<file path="config.mk">
export PLATFORM = ihp-sg13g2
export DESIGN_NAME = lfsr_modulator_flat
export DESIGN_NICKNAME = d
export VERILOG_FILES = /design/src/rtl/lfsr_mod_pkg.sv /design/src/rtl/lfsr_modulator_if.sv /design/src/rtl/lfsr_modulator_sync_edge_det.sv /design/src/rtl/lfsr_modulator.sv /design/src/flat_wrapper.sv
export SDC_FILE = /design/constraint.sdc
export NUM_CORES = 1
export LEC_CHECK = 0
export BUFFER_PORTS_ARGS = -buffer_cell sg13g2_buf_2
export CAP_MARGIN = 20
export CELL_PAD_IN_SITES_DETAIL_PLACEMENT = 1
export CELL_PAD_IN_SITES_GLOBAL_PLACEMENT = 1
export CORE_MARGIN = 35
export CORE_UTILIZATION = 25
export DETAILED_ROUTE_END_ITERATION = 8
export PLACE_DENSITY = 0.62
export SYNTH_ARGS = -nofsm -noshare
export SYNTH_HDL_FRONTEND = slang
export SYNTH_SLANG_ARGS = --single-unit
</file>
<file path="constraint.sdc">
create_clock -name clk -period 1.55 [get_ports clk]
set_input_delay 0.155 -clock clk [delete_from_list [all_inputs] [get_ports clk]]
set_output_delay 0.155 -clock clk [all_outputs]
set_load 0.01 [all_outputs]
</file>
<file path="src/rtl/lfsr_mod_pkg.sv">
// Shared types for the LFSR-driven modulator: modulation select and FSM states.
package lfsr_mod_pkg;

    typedef enum logic [1:0] {
        MOD_ASK  = 2'd0,
        MOD_FSK  = 2'd1,
        MOD_BPSK = 2'd2,
        MOD_QPSK = 2'd3
    } mod_sel_e;

    typedef enum logic [1:0] {
        IDLE    = 2'd0,
        SETTLE  = 2'd1,
        CAPTURE = 2'd2
    } fsm_state_e;

endpackage

</file>
<file path="src/rtl/lfsr_modulator_if.sv">
// DDS-side bundle: samples and increments in, modulated sample and symbol out.
interface lfsr_modulator_if #(
    parameter int SAMPLE_W = 12,
    parameter int PHASE_W  = 32
);
    logic [SAMPLE_W-1:0] sin_in;
    logic [SAMPLE_W-1:0] cos_in;
    logic [PHASE_W-1:0]  inc_0;
    logic [PHASE_W-1:0]  inc_1;
    logic [1:0]          mod_sel;
    logic [SAMPLE_W-1:0] mod_out;
    logic [PHASE_W-1:0]  phase_inc_out;
    logic [1:0]          sym;
    logic                sym_valid;

    modport master (
        output sin_in, cos_in, inc_0, inc_1, mod_sel,
        input  mod_out, phase_inc_out, sym, sym_valid
    );

    modport slave (
        input  sin_in, cos_in, inc_0, inc_1, mod_sel,
        output mod_out, phase_inc_out, sym, sym_valid
    );
endinterface

</file>
<file path="src/rtl/lfsr_modulator_sync_edge_det.sv">
// Brings the asynchronous lfsr_clk into the clk domain and flags its rising edge.
module sync_edge_det (
    input  logic clk,
    input  logic reset,
    input  logic din,
    output logic pulse
);
    logic sync1_q, sync1_d;
    logic sync2_q, sync2_d;
    logic prev_q, prev_d;

    // Next values: shift the input down the synchronizer, remember last synced level.
    always_comb begin
        sync1_d = din;
        sync2_d = sync1_q;
        prev_d  = sync2_q;
    end

    // Synchronizer and edge-detect registers.
    always_ff @(posedge clk or posedge reset) begin
        if (reset) begin
            sync1_q <= 1'b0;
            sync2_q <= 1'b0;
            prev_q  <= 1'b0;
        end else begin
            sync1_q <= sync1_d;
            sync2_q <= sync2_d;
            prev_q  <= prev_d;
        end
    end

    assign pulse = sync2_q & ~prev_q;
endmodule

</file>
<file path="src/rtl/lfsr_modulator.sv">
// Latches a 2-bit symbol from a slow LFSR and uses it to modulate DDS samples.
//
// state   | meaning
// IDLE    | waiting for a synchronized lfsr_clk rising edge
// SETTLE  | letting lfsr_q settle for SETTLE_CYC clk cycles
// CAPTURE | new symbol is held in sym, sym_valid high for this cycle
module lfsr_modulator
    import lfsr_mod_pkg::*;
#(
    parameter int SAMPLE_W   = 12,
    parameter int PHASE_W    = 32,
    parameter int SETTLE_CYC = 4
) (
    input  logic             clk,
    input  logic             reset,
    input  logic             lfsr_clk,
    input  logic [4:0]       lfsr_q,
    lfsr_modulator_if.slave  bus
);
    localparam int CNT_W = (SETTLE_CYC > 1) ? $clog2(SETTLE_CYC) : 1;
    localparam logic [CNT_W-1:0] CNT_LAST = CNT_W'(SETTLE_CYC - 1);

    fsm_state_e state_q, state_d;
    logic [CNT_W-1:0] cnt_q, cnt_d;
    logic [1:0] sym_q, sym_d;
    logic sym_valid_q, sym_valid_d;
    logic [SAMPLE_W-1:0] mod_out_q, mod_out_d;
    logic [PHASE_W-1:0] phase_inc_q, phase_inc_d;
    logic edge_pulse;
    mod_sel_e mod_sel;

    // Only the two low LFSR bits form the symbol.
    logic unused_lfsr_bits;
    assign unused_lfsr_bits = ^lfsr_q[4:2];

    assign mod_sel = mod_sel_e'(bus.mod_sel);

    // Negation that maps the most negative code to the most positive one.
    function automatic logic [SAMPLE_W-1:0] sat_neg(input logic [SAMPLE_W-1:0] x);
        logic [SAMPLE_W-1:0] min_val;
        min_val = {1'b1, {(SAMPLE_W-1){1'b0}}};
        return (x == min_val) ? ~x : (~x + 1'b1);
    endfunction

    sync_edge_det u_sync_edge_det (
        .clk   (clk),
        .reset (reset),
        .din   (lfsr_clk),
        .pulse (edge_pulse)
    );

    // Symbol sequencing; sym is loaded on entry to CAPTURE so it is visible during it.
    always_comb begin
        state_d     = state_q;
        cnt_d       = cnt_q;
        sym_d       = sym_q;
        sym_valid_d = 1'b0;
        case (state_q)
            IDLE: begin
                if (edge_pulse) begin
                    state_d = SETTLE;
                    cnt_d   = '0;
                end
            end
            SETTLE: begin
                if (cnt_q == CNT_LAST) begin
                    state_d     = CAPTURE;
                    sym_d       = {lfsr_q[1], lfsr_q[0]};
                    sym_valid_d = 1'b1;
                end else begin
                    cnt_d = cnt_q + CNT_W'(1);
                end
            end
            CAPTURE: state_d = IDLE;
            default: state_d = IDLE;
        endcase
    end

    // Modulated sample and DDS phase increment from the currently held symbol.
    always_comb begin
        mod_out_d   = bus.sin_in;
        phase_inc_d = bus.inc_0;
        case (mod_sel)
            MOD_ASK:  mod_out_d = sym_q[0] ? bus.sin_in : '0;
            MOD_FSK: begin
                mod_out_d   = bus.sin_in;
                phase_inc_d = sym_q[0] ? bus.inc_1 : bus.inc_0;
            end
            MOD_BPSK: mod_out_d = sym_q[0] ? bus.sin_in : sat_neg(bus.sin_in);
            MOD_QPSK: begin
                case (sym_q)
                    2'b00:   mod_out_d = bus.sin_in;
                    2'b01:   mod_out_d = bus.cos_in;
                    2'b10:   mod_out_d = sat_neg(bus.sin_in);
                    default: mod_out_d = sat_neg(bus.cos_in);
                endcase
            end
            default:  mod_out_d = bus.sin_in;
        endcase
    end

    // All state and output registers.
    always_ff @(posedge clk or posedge reset) begin
        if (reset) begin
            state_q     <= IDLE;
            cnt_q       <= '0;
            sym_q       <= 2'b00;
            sym_valid_q <= 1'b0;
            mod_out_q   <= '0;
            phase_inc_q <= '0;
        end else begin
            state_q     <= state_d;
            cnt_q       <= cnt_d;
            sym_q       <= sym_d;
            sym_valid_q <= sym_valid_d;
            mod_out_q   <= mod_out_d;
            phase_inc_q <= phase_inc_d;
        end
    end

    assign bus.mod_out       = mod_out_q;
    assign bus.phase_inc_out = phase_inc_q;
    assign bus.sym           = sym_q;
    assign bus.sym_valid     = sym_valid_q;
endmodule

</file>
<file path="src/flat_wrapper.sv">
// flat-port wrapper written by rule: the top's interface ports become plain ports
module lfsr_modulator_flat import lfsr_mod_pkg::*;
#(
    parameter int SAMPLE_W   = 12,
    parameter int PHASE_W    = 32,
    parameter int SETTLE_CYC = 4
)
  (clk, reset, lfsr_clk, lfsr_q, bus_sin_in, bus_cos_in, bus_inc_0, bus_inc_1, bus_mod_sel, bus_mod_out, bus_phase_inc_out, bus_sym, bus_sym_valid);
  lfsr_modulator_if #(.SAMPLE_W(SAMPLE_W), .PHASE_W(PHASE_W)) bus_i ();
  input  logic clk;
  input  logic reset;
  input  logic lfsr_clk;
  input  logic [4:0] lfsr_q;
  input wire logic [$bits(bus_i.sin_in)-1:0] bus_sin_in;
  input wire logic [$bits(bus_i.cos_in)-1:0] bus_cos_in;
  input wire logic [$bits(bus_i.inc_0)-1:0] bus_inc_0;
  input wire logic [$bits(bus_i.inc_1)-1:0] bus_inc_1;
  input wire logic [$bits(bus_i.mod_sel)-1:0] bus_mod_sel;
  output wire logic [$bits(bus_i.mod_out)-1:0] bus_mod_out;
  output wire logic [$bits(bus_i.phase_inc_out)-1:0] bus_phase_inc_out;
  output wire logic [$bits(bus_i.sym)-1:0] bus_sym;
  output wire logic [$bits(bus_i.sym_valid)-1:0] bus_sym_valid;
  assign bus_i.sin_in = bus_sin_in;
  assign bus_i.cos_in = bus_cos_in;
  assign bus_i.inc_0 = bus_inc_0;
  assign bus_i.inc_1 = bus_inc_1;
  assign bus_i.mod_sel = bus_mod_sel;
  assign bus_mod_out = bus_i.mod_out;
  assign bus_phase_inc_out = bus_i.phase_inc_out;
  assign bus_sym = bus_i.sym;
  assign bus_sym_valid = bus_i.sym_valid;
  lfsr_modulator #(.SAMPLE_W(SAMPLE_W), .PHASE_W(PHASE_W), .SETTLE_CYC(SETTLE_CYC)) u_core (.clk(clk), .reset(reset), .lfsr_clk(lfsr_clk), .lfsr_q(lfsr_q), .bus(bus_i));
endmodule
</file>
# Word level (Yosys, flattened, before mapping)

Index checks and enable logic that the tools add are counted.
Widths: inputs -> output; s select.

Add/subtract/negate cells: 3
Equal/unequal tests: 12
Mux-type cells: 16
Bitwise gates (word level): 4
Reduce and logical (&&, ||, !) cells: 7

Operator list:

| cell                  | count |
|---|---|
| $mux 32               | 2 |
| $mux 12               | 4 |
| $pmux 12 s4           | 1 |
| $pmux 12 s3           | 1 |
| $add 12x1->12 const B | 2 |
| $eq 12x12->1 const B  | 2 |
| $not 12->12           | 2 |
| $eq 2x2->1 const B    | 4 |
| $mux 2                | 4 |
| $pmux 2 s2            | 2 |
| $eq 2x1->1 const B    | 3 |
| $logic_not 2->1       | 3 |
| $ne 2x1->1 const B    | 2 |
| $reduce_and 2->1      | 2 |
| $reduce_and 3->1      | 1 |
| $add 2x1->2 const B   | 1 |
| $mux 1                | 2 |
| $ne 2x2->1 const B    | 1 |
| $reduce_bool 2->1     | 1 |
| $and 1x1->1           | 1 |
| $not 1->1             | 1 |

Bits in registers: 54
Input port bits: 98
Output and inout port bits: 47
Word-level logic and storage cells: 51

# Longest topological paths before layout

Depth after elaboration: 5
Mapped depth: 7
Depth with buffers taken out: 5

# Cells and area by module

From an unflattened synthesis, not the netlist that was laid out.

Cell total of the unflattened synthesis: 287
Area, all modules: 5,056.5 um^2

Modules (own cells, without submodules):

| module         | instances | cells an instance | area an instance (um^2) | seq. area each (um^2) |
|---|---|---|---|---|
| lfsr_modulator | 1         | 282               | 4,891.4                 | 2,498.4 |
| sync_edge_det  | 1         | 5                 | 165.1                   | 147.0 |

# Least setup slack after synthesis

No wires, ideal clock.

Kind: input to register
Start point: input port bus_sin_in[3]
End point: register u_core.mod_out_q[10] (netlist: u_core.bus.mod_out[10])
Setup time: 0.121 ns
Arrival: 0.974 ns
Required time: 1.429 ns
Path slack: 0.454 ns
Stages: 5
Buffers on the path: 0
Cell sequence: or4_1 nor4_2 nand2b_2 mux2_1 or3_1

Longest elaborated chain between the ends: 5
Elaborated cells between the ends (all ways): 7
Those cells by class: add/sub (1); eq/ne (1); mux (4); bitwise (1)

Ends and longest elaborated chain:

| item                                          | line                                       | text |
|---|---|---|
| start: declaration                            | flat_wrapper.sv:14                         | `input wire logic [$bits(bus_i.sin_in)-1:0] bus_sin_in;` |
| $not 12->12                                   | lfsr_modulator.sv:42                       | `return (x == min_val) ? ~x : (~x + 1'b1);` |
| $add 12x1->12                                 | lfsr_modulator.sv:42                       |  |
| $mux 12 *                                     | lfsr_modulator.sv:42                       |  |
| $pmux 12 s3 / $mux 12 (equally long branches) | lfsr_modulator.sv:91, lfsr_modulator.sv:89 |  |
| $pmux 12 s4 *                                 | lfsr_modulator.sv:83                       | `case (mod_sel)` |
| via u_core.mod_out_d[10]                      | lfsr_modulator.sv:27                       | `logic [SAMPLE_W-1:0] mod_out_q, mod_out_d;` |
| end signal: assignment                        | lfsr_modulator.sv:116                      | `mod_out_q <= mod_out_d;` |
| end: declaration                              | lfsr_modulator.sv:27                       |  |

The timed path passes the listed nets; every way through them passes the cells marked *.
A chain may end at the register's enable or synchronous reset.

# Worst setup path in the final report

Start point: input port bus_sin_in[3]
End point: register u_core.mod_out_q[6] (netlist: u_core.bus.mod_out[6])

Same word-level chain as after synthesis.

==> impl_metrics.ini <==
[logic_synthesis]
synth.area.top_cells = dfrbpq_1 (52%), mux2_1 (13%), o21ai_1 (5.5%), a21oi_1 (2.7%), nor2_1 (2.6%)
synth.cell_area_um2 = 5068
synth-seq-area-share_pct = 52.20
synth_top_area_share_pct = 52.20
netlist_instances = 274
yosysWarningCount = 1
ys.flop_type = dfrbpq_1
syn-num-nets = 372
yosys-top-cells-count = dfrbpq_1 (54), mux2_1 (37), o21ai_1 (31)
synth_seq_cells = 54
synth.most_common_cell = dfrbpq_1
synth.distinct_cells = 34
synth_area_leader_cell = dfrbpq_1
avgSynthCellArea_um2 = 18.49

[clock_tree]
cts_buffer_depth = 2
holdBufCountCts = 0
cts_sinks = 54
cts_buffers = 9
post-cts-setup-buffers = 0
cts_tree = built
cts.clk_slew.worst_paths_ns = 0.03
clk_latency_ns = 0.17
root_buffer = buf_8
htree_num_levels = 3
ctsResizeCount = 0

[timing]
hold_viol_final = 0
skew_ns = 0.002215
rsz0062_at_grt = no
drv_fanout = 0
tns_ns = 0
post-route-period-util_pct = 77.55
fmax_ghz = 0.8319
setup_ws_ns = 0.3480
finalSetupViolCount = 0
relSlewSlack_pct = 85.88
worst_pin_slew_ns = 0.3540
post-route-min-period_ns = 1.202
holdWs_ns = 0.07010
drv_slew = 0

[finish]
utilization_pct = 34.38
drive_gt1_share_pct = 37.13
nets = 537
insertedDiodeCount = 0
syn_to_final_growth_pct = 31.19

[power_and_ir_drop]
powerDensity_nw_per_um2 = 633.2
power.leakage_uw = 0.7949
clkPwrFrac_pct = 17.9
seq_power_share_pct = 55.6
p_comb_share_pct = 26.6
internal_power_uw = 3212
switching_share_pct = 23.67
p_sw_uw = 996.6
peakVddDrop_uv = 6020

[worst_setup_path]
worstSetupPathType = input port to flop
worstPathArrival_ns = 1.25
r2r_cells = 5
critPathLaunchType = input port
cp-end-kind = flop
worst-path-max-fanout = 7
worst_ep_required_time_ns = 1.60

[route]
drt-initial-drc-count = 108
vias = 2592
via_per_inst = 5.904
drtAntennaViolNets = 0
dr.pass1.iters = 4
postRouteWirelength_um = 16390
wire_per_inst_um = 37.32
drc = 0

[floorplan]
tapCellCount = 0
die_area_um2 = 45100
initial_utilization_pct = 26.21
fp-row-count = 36
die_w_um = 212.4
design.core.area_um2 = 19330
io_pins = 145
dieHeight_um = 212.4

[placement]
dpl.hpwl_um = 14340
pre_cts_slack_ns = 0.1699
gp_congestion = 0.5898
numPortBuffers = 141

[global_route]
grtUsageTotal_pct = 4.680
grt_overflow = 0
first_global_vias = 2766
antenna_found_initial = 0
grt_first_pass_wirelength_um = 22880
grt_max_degree = 9

[run_status]
status = completed

[run]
maxCapViolations = 0

[min_path]
holdPathStages = 1
hold_class = input port to flop
==> power by group through the flow <==
stage          clock [µW]  sequential [µW]  combinational [µW]
6_report              752             2340                1120
5_1_grt               825             2360                1240
4_1_cts               781             2340                1140
3_5_place_dp            0             2360                1140
3_3_place_gp            0             2350                1120
2_1_floorplan           0             2400                 568
==> cell families after synthesis <==
group / Yosys count / synth area share [%]
flip-flops: 54 / 52.20
XOR/XNOR: 6 / 1.719
AO/OA/AOI/OAI: 58 / 11.28
buffers and inverters: 22 / 3.401
multiplexers: 37 / 13.25
AND/OR/NAND/NOR: 97 / 18.15
==> flip-flops by register name, indices dropped and copies added (netlist names) <==
register	cells
u_core.bus.phase_inc_out	32
u_core.u_sync_edge_det.prev_d	1
u_core.cnt_q	2
u_core.u_sync_edge_det.sync1_q	1
u_core.bus.mod_out	12
u_core.state_q	2
u_core.bus.sym_valid	1
u_core.bus.sym	2
u_core.u_sync_edge_det.prev_q	1
==> per-stage QoR <==
step	cell area, µm²	cells	total power (µW)
2_1_floorplan	5068	274	2972
3_3_place_gp	6425	428	3474
3_5_place_dp	6425	428	3496
4_1_cts	6648	439	4266
5_1_grt	6648	439	4424
6_report	6648	439	4210
==> final cells by class <==
class,count,area [µm²]
Fill cell,1378,12690
Sequential cell,54,2645
Multi-Input combinational cell,198,2250
Timing Repair Buffer,166,1475
Clock buffer,9,212.3
Inverter,10,54.43
Clock inverter,2,10.89
==> worst max-delay path: stages <==
cell and delay (ns):
buf_2 0.09, or4_1 0.28, nor4_2 0.32, and3_2 0.28, o21ai_1 0.09, nand3_1 0.05
==> layout by cell type (no fill, tap or decap), drive strengths merged, types with 3 or more instances in the layout <==
| cell type | n |
|---|---|
| nor2 | 18 |
| buf | 175 |
| nor4 | 5 |
| dfrbpq | 54 |
| a21oi | 15 |
| xnor2 | 6 |
| or3 | 3 |
| nand2 | 13 |
| o21ai | 31 |
| nand2b | 12 |
| or2 | 4 |
| nor2b | 7 |
| a22oi | 3 |
| nand3 | 13 |
| and3 | 3 |
| mux2 | 37 |
| and2 | 5 |
| a21o | 5 |
| inv | 12 |
| a221oi | 4 |
| nor3 | 8 |
==> worst paths after layout <==
| path | slack, ns | start | to |
|---|---|---|---|
| min | 0.07 | lfsr_clk | u_core.u_sync_edge_det.sync1_q |
| min in group asynchronous | 0.28 | reset | u_core.bus.phase_inc_out[14] |
| max | 0.35 | bus_sin_in[3] | u_core.bus.mod_out[6] |
| min reg2reg | 0.19 | u_core.u_sync_edge_det.sync1_q | u_core.u_sync_edge_det.prev_d |
| max reg2reg | 0.35 | u_core.bus.sym[1] | u_core.bus.mod_out[4] |
| max in group asynchronous | 0.80 | reset | u_core.bus.phase_inc_out[29] |
==> routing by layer <==
layer / routed length [µm] / share of wire, % / GRT usage, %
Metal5: 0 / 0 / 0
Metal4: 68 / 0.42 / 0
Metal2: 8230 / 50 / 10.66
Metal3: 8086 / 49 / 8.275
Power figures use the tool's default switching activity.
